--- config.mk ---
export PLATFORM = asap7
export DESIGN_NAME = rf_multiport
export DESIGN_NICKNAME = d
export VERILOG_FILES = /design/src/rtl/rf_multiport_pkg.sv /design/src/rtl/rf_read_port.sv /design/src/rtl/rf_multiport.sv
export SDC_FILE = /design/constraint.sdc
export NUM_CORES = 2
export LEC_CHECK = 0
export ABC_AREA = 0
export ABC_CLOCK_PERIOD_IN_PS = 1550
export BUFFER_PORTS_ARGS = -buffer_cell BUFx2_ASAP7_75t_R
export CAP_MARGIN = 30
export CORE_ASPECT_RATIO = 2
export CORE_UTILIZATION = 30
export CORNER = WC
export DETAILED_ROUTE_END_ITERATION = 10
export SLEW_MARGIN = 15
export SYNTH_ARGS = -nofsm -noshare
export SYNTH_HDL_FRONTEND = slang
export SYNTH_SLANG_ARGS = --single-unit
--- constraint.sdc ---
# times in ps, capacitances in fF
create_clock -name clock -period 1550 [get_ports clock]
set_clock_uncertainty 20 [all_clocks]
set_input_delay 310 -clock clock [delete_from_list [all_inputs] [get_ports clock]]
set_output_delay 310 -clock clock [all_outputs]
set_load 10 [all_outputs]
--- src/rtl/rf_multiport_pkg.sv ---
// Shared definitions for the multi-port register file: default widths and FSM encodings.
// Optional shadow bank is enabled by defining RF_SHADOW_BANK_EN.
package rf_multiport_pkg;

    localparam int unsigned RF_DATA_W = 32;
    localparam int unsigned RF_ADDR_W = 5;

    typedef logic [0:0] rf_state_t;

    localparam logic [0:0] RF_ST_CLR = 1'b0;
    localparam logic [0:0] RF_ST_RUN = 1'b1;

endpackage

--- src/rtl/rf_read_port.sv ---
// One read port: registered address with stall hold and zero/bypass/array priority mux.
// Bank select logic exists only when RF_SHADOW_BANK_EN is defined.
module rf_read_port
    import rf_multiport_pkg::*;
#(
    parameter int unsigned DATA_W   = RF_DATA_W,
    parameter int unsigned ADDR_W   = RF_ADDR_W,
    parameter int unsigned ZERO_REG = 1
) (
    input  logic              clock,
    input  logic              rst_n,
    input  logic [ADDR_W-1:0] addr_i,
    input  logic              hold_i,
`ifdef RF_SHADOW_BANK_EN
    input  logic              bank_i,
    input  logic              wr_bank_i,
    output logic              rbank_o,
`endif
    input  logic              force_zero_i,
    input  logic              wr_valid_i,
    input  logic [ADDR_W-1:0] wr_addr_i,
    input  logic [DATA_W-1:0] wr_data_i,
    input  logic [DATA_W-1:0] arr_data_i,
    output logic [ADDR_W-1:0] raddr_o,
    output logic [DATA_W-1:0] rdata_c_o
);

    logic [ADDR_W-1:0] addr_q, addr_d;
    logic              hit;

    always_comb begin
        addr_d = hold_i ? addr_q : addr_i;
    end

    always_ff @(posedge clock or negedge rst_n) begin
        if (!rst_n) begin
            addr_q <= '0;
        end else begin
            addr_q <= addr_d;
        end
    end

`ifdef RF_SHADOW_BANK_EN
    logic bank_q, bank_d;

    always_comb begin
        bank_d = hold_i ? bank_q : bank_i;
    end

    always_ff @(posedge clock or negedge rst_n) begin
        if (!rst_n) begin
            bank_q <= 1'b0;
        end else begin
            bank_q <= bank_d;
        end
    end

    assign rbank_o = bank_q;
    assign hit     = wr_valid_i && (wr_addr_i == addr_q) && (wr_bank_i == bank_q);
`else
    assign hit     = wr_valid_i && (wr_addr_i == addr_q);
`endif

    assign raddr_o = addr_q;

    // Clearing forces zero; then hardwired r0, then write-stage bypass, then array.
    always_comb begin
        rdata_c_o = arr_data_i;
        if (force_zero_i) begin
            rdata_c_o = '0;
        end else if ((ZERO_REG != 0) && (addr_q == '0)) begin
            rdata_c_o = '0;
        end else if (hit) begin
            rdata_c_o = wr_data_i;
        end
    end

endmodule

--- src/rtl/rf_multiport.sv ---
// Parametrised multi-read-port register file with write bypass and hardware clear sweep.
// Define RF_SHADOW_BANK_EN to add a second bank selected by bank_sel.
module rf_multiport
    import rf_multiport_pkg::*;
#(
    parameter int unsigned DATA_W   = RF_DATA_W,
    parameter int unsigned ADDR_W   = RF_ADDR_W,
    parameter int unsigned N_RD     = 2,
    parameter int unsigned ZERO_REG = 1
) (
    input  logic                     clock,
    input  logic                     rst_n,
    input  logic [N_RD*ADDR_W-1:0]   rd_addr,
    input  logic                     rd_hold,
    output logic [N_RD*DATA_W-1:0]   rd_data,
    input  logic                     wr_en,
    input  logic [ADDR_W-1:0]        wr_addr,
    input  logic [DATA_W-1:0]        wr_data,
    input  logic                     clr_req,
`ifdef RF_SHADOW_BANK_EN
    input  logic                     bank_sel,
`endif
    output logic                     ready
);

    localparam int unsigned       DEPTH       = 1 << ADDR_W;
    localparam logic [ADDR_W-1:0] SWEEP_FIRST = (ZERO_REG != 0) ? ADDR_W'(1) : ADDR_W'(0);
    localparam logic [ADDR_W-1:0] SWEEP_LAST  = ADDR_W'(DEPTH - 1);

    rf_state_t         state_q, state_d;
    logic [ADDR_W-1:0] idx_q, idx_d;
    logic              sweep_we;
    logic              clearing;

    logic              wr_valid_q, wr_valid_d;
    logic [ADDR_W-1:0] wr_addr_q, wr_addr_d;
    logic [DATA_W-1:0] wr_data_q, wr_data_d;
    logic              zero_hit;

    logic [DATA_W-1:0] mem0 [DEPTH];

    // Clear sequencer and write-stage state.
    always_ff @(posedge clock or negedge rst_n) begin
        if (!rst_n) begin
            state_q    <= RF_ST_CLR;
            idx_q      <= SWEEP_FIRST;
            wr_valid_q <= 1'b0;
            wr_addr_q  <= '0;
            wr_data_q  <= '0;
        end else begin
            state_q    <= state_d;
            idx_q      <= idx_d;
            wr_valid_q <= wr_valid_d;
            wr_addr_q  <= wr_addr_d;
            wr_data_q  <= wr_data_d;
        end
    end

    assign zero_hit = (ZERO_REG != 0) && (wr_addr == '0);

    always_comb begin
        state_d    = state_q;
        idx_d      = idx_q;
        sweep_we   = 1'b0;
        wr_valid_d = 1'b0;
        wr_addr_d  = wr_addr_q;
        wr_data_d  = wr_data_q;
        case (state_q)
            RF_ST_CLR: begin
                sweep_we = 1'b1;
                idx_d    = idx_q + ADDR_W'(1);
                if (idx_q == SWEEP_LAST) begin
                    state_d = RF_ST_RUN;
                end
            end
            RF_ST_RUN: begin
                idx_d = SWEEP_FIRST;
                if (clr_req) begin
                    state_d = RF_ST_CLR;
                end else if (wr_en && !zero_hit) begin
                    wr_valid_d = 1'b1;
                    wr_addr_d  = wr_addr;
                    wr_data_d  = wr_data;
                end
            end
            default: begin
                state_d = RF_ST_CLR;
                idx_d   = SWEEP_FIRST;
            end
        endcase
    end

    assign clearing = (state_q == RF_ST_CLR);
    assign ready    = (state_q == RF_ST_RUN);

`ifdef RF_SHADOW_BANK_EN
    logic              wr_bank_q, wr_bank_d;
    logic [DATA_W-1:0] mem1 [DEPTH];

    always_comb begin
        wr_bank_d = wr_bank_q;
        if (wr_valid_d) begin
            wr_bank_d = bank_sel;
        end
    end

    always_ff @(posedge clock or negedge rst_n) begin
        if (!rst_n) begin
            wr_bank_q <= 1'b0;
        end else begin
            wr_bank_q <= wr_bank_d;
        end
    end

    // Commit and sweep never coincide: the stage is invalid whenever the sweep runs.
    always_ff @(posedge clock) begin
        if (wr_valid_q && !wr_bank_q) begin
            mem0[wr_addr_q] <= wr_data_q;
        end
        if (wr_valid_q && wr_bank_q) begin
            mem1[wr_addr_q] <= wr_data_q;
        end
        if (sweep_we) begin
            mem0[idx_q] <= '0;
            mem1[idx_q] <= '0;
        end
    end
`else
    always_ff @(posedge clock) begin
        if (wr_valid_q) begin
            mem0[wr_addr_q] <= wr_data_q;
        end
        if (sweep_we) begin
            mem0[idx_q] <= '0;
        end
    end
`endif

    for (genvar k = 0; k < int'(N_RD); k++) begin : g_rd
        logic [ADDR_W-1:0] raddr;
        logic [DATA_W-1:0] arr_data;
`ifdef RF_SHADOW_BANK_EN
        logic              rbank;
        assign arr_data = rbank ? mem1[raddr] : mem0[raddr];
`else
        assign arr_data = mem0[raddr];
`endif

        rf_read_port #(
            .DATA_W   (DATA_W),
            .ADDR_W   (ADDR_W),
            .ZERO_REG (ZERO_REG)
        ) u_port (
            .clock        (clock),
            .rst_n        (rst_n),
            .addr_i       (rd_addr[k*ADDR_W +: ADDR_W]),
            .hold_i       (rd_hold),
`ifdef RF_SHADOW_BANK_EN
            .bank_i       (bank_sel),
            .wr_bank_i    (wr_bank_q),
            .rbank_o      (rbank),
`endif
            .force_zero_i (clearing),
            .wr_valid_i   (wr_valid_q),
            .wr_addr_i    (wr_addr_q),
            .wr_data_i    (wr_data_q),
            .arr_data_i   (arr_data),
            .raddr_o      (raddr),
            .rdata_c_o    (rd_data[k*DATA_W +: DATA_W])
        );
    end

endmodule

==> reports/results.ini <==
[floorplanning]
start_util_pct = 30.2
die_area_mm2 = 0.00369
io_pins = 117
die_x_um = 43.5
die_y_um = 85.0
core-area_mm2 = 0.00342
rows = 306

[route]
drcViolationCount = 0
wl_m4_um = 4780
drt_first_pass_iters = 5
final_antenna_net_count = 0
wl_m2_um = 10700
wl_um = 37900
via_per_inst = 9.79
top_layer = M7
wl_m3_um = 19800
vias = 80900
wl_per_cell_um = 4.59
drt-initial-drc-count = 2481

[synth]
yosys.area.top_type_share_pct = 28.9
synth_common_cells = BUFx2 (1825), OA211x2 (1600), NAND2x1 (1265), DFFHQNx1 (1024), INVx1 (801)
avgSynthCellArea_um2 = 0.115
synth_top_area_cell = DFFHQNx1
synth_seq_cells = 1078
yosys-top-cells-area = DFFHQNx1 (29%), OA211x2 (18%), BUFx2 (13%), NAND2x1 (11%), AO21x1 (5.7%)
async_flop_share_pct = 5.01
yosysWarnings = 1
synth_cells = 8978
post-synth-top-count-cell = BUFx2
yosysSeqAreaShare_pct = 30.9
synth.distinct_cells = 32
synth_area_mm2 = 0.00103
ys.flop_type = DFFHQNx1

[worst_setup_path]
cp.arrival_ps = 1010
r2r-end = mem0[15][1]
crit-reg2reg-launch = wr_addr_q[1]
reg2reg_setup_slack_ps = 716
end_kind = primary output
worstSetupPathType = reg -> out
critPathMaxFanout = 108
crit_path_start_kind = register
required_ps = 1220
r2r_cells = 7

[timing]
finalSetupViolCount = 0
max_slew_margin_pct = 4.71
max_freq_ghz = 0.746
worstMarginPinSlew_ps = 305
slew_violations = 0
grt_setup_unrepaired = false
setup_tns_ps = 0
finalCritPeriodShare_pct = 86.4
hold_viol_final = 0
min_period_ps = 1340

[place]
place_area_um2 = 938
port_buffers = 116
place.gp.congestion = 0.615
dp_hpwl_um = 22700

[clock_tree]
cts_setup_buffers = 0
cts_buffers = 50
clk_latency_ps = 139
ctsHoldBuffers = 0
ctsLongestPathBuffers = 3
clkTransAtPathRegs_ps = 26
cts_tree = built
cts.sinks = 1078
htree_levels = 2
clk_root_buffer_cell = BUFx16f
cts_resized = 0

[global_route]
grt_overflow = 0
grt_pass1_vias = 67600
grt_util_all_layers_pct = 11.7
grt_first_pass_wirelength_um = 50000
grt_max_degree = 109

[finish]
syn_to_final_growth_pct = -6.27
antennaDiodeCount = 0
final_core_util_pct = 28.3
layout.nets = 7508
drive_gt1_share_pct = 35.9
design_area_um2 = 968

[power_and_ir_drop]
vdd_drop_max_v = 0.00114
pwr_density_cell_mw_per_mm2 = 2720
power.leakage_nw = 11800

[worst_hold_path]
min_from = mem0[13][13]
hold_class = reg -> reg
hold_end = mem0[13][13]
hold_path_depth = 2

[job]
cap_violations = 0

[run_status]
status = complete, no violations

==> kinds of logic (layout without fill, tap and decap cells) <==
family | Yosys count | in the layout | synth area share [%]
other cells | 1 | 54 | 0.00424
flops | 1078 | 1078 | 30.9
simple gates | 2365 | 2365 | 20.1
compound gates | 2721 | 2721 | 30.8
buf+inv | 2802 | 1266 | 18.0
xor+xnor | 11 | 11 | 0.171
==> power by group <==
| group | internal (W) | switching (W) | leakage, nW |
|---|---|---|---|
| logic | 0.000474 | 0.000548 | 8400 |
| clock network | 0.000284 | 0.000239 | 569 |
| registers | 0.000934 | 0.000143 | 2830 |
==> metrics by stage <==
stage / setup slack (ps) / hold WS [ps] / power, W / instances
2_1_floorplan: 733 / 109 / 0.00206 / 9031
3_3_place_gp: 361 / 95.9 / 0.00209 / 8144
3_5_place_dp: 385 / 96.1 / 0.00210 / 8150
4_1_cts: 215 / 97.2 / 0.00260 / 8241
5_1_grt: 191 / 99.5 / 0.00268 / 8261
6_report: 210 / 97.8 / 0.00263 / 8261
==> layout by cell type, fill, tap and decap left out, drive strengths merged <==
master	synthesis	layout
NOR3	1	1
OR4	4	4
AO32	63	63
DFFASRHQN	54	54
AO221	64	64
NOR2	8	8
TIEHI	1	54
CKINVDC	0	1
AND2	578	578
BUF	2000	448
DFFHQN	1024	1024
AND4	2	2
OR3	460	460
AOI21	64	64
OR2	12	12
OA21	1	1
NAND2	1273	1273
AOI221	192	192
OAI21	2	2
XNOR2	11	11
AO21	671	671
AND3	26	26
INV	802	817
OR5	1	1
OA211	1600	1600
AOI22	64	64
==> layer usage <==
metal	GRT usage, %	vias up
M1	-	26600
M2	21.9	45100
M3	26.2	7783
M4	3.02	1271
M5	5.01	60
M6	0.0235	24
M7	0.190	-
==> critical path: stages, from the launching register on <==
cell and delay (ps):
DFFASRHQNx1 83, BUFx5 102, BUFx5 126, BUFx6f 143, NAND2x1 29, OA211x2 61, OR3x1 49, AO221x1 57
OA211x2 64, BUFx2 58
==> flip-flops by register name, summed over array words and instances, names as in the netlist <==
signal / count
wr_addr_q: 5
g_rd.u_port.raddr_o: 10
ready: 1
idx_q: 5
mem0: 1024
wr_valid_q: 1
wr_data_q: 32
==> how the worst max path moves through the flow <==
stage	start	to	slack [ps]	cells after the start
finish	g_rd[1].u_port.raddr_o[0]	rd_data[40]	210	9
global route	g_rd[1].u_port.raddr_o[0]	rd_data[40]	191	9
CTS	g_rd[0].u_port.raddr_o[2]	rd_data[3]	215	9
detailed placement	g_rd[0].u_port.raddr_o[2]	rd_data[3]	385	9
global placement	g_rd[0].u_port.raddr_o[2]	rd_data[2]	361	9
floorplan	g_rd[0].u_port.raddr_o[1]	rd_data[30]	733	8
==> final cells by class <==
cell class                      count  area [um^2]
Clock inverter                     16         1.56
Timing Repair Buffer              373         34.2
Tap cell                          766         22.3
Tie cell                           54         2.36
Inverter                          802         35.4
Clock buffer                       75         24.8
Fill cell                       14700         2450
Multi-Input combinational cell   5097          528
Sequential cell                  1078          319
No activity file was read; power rests on OpenSTA's default activity.
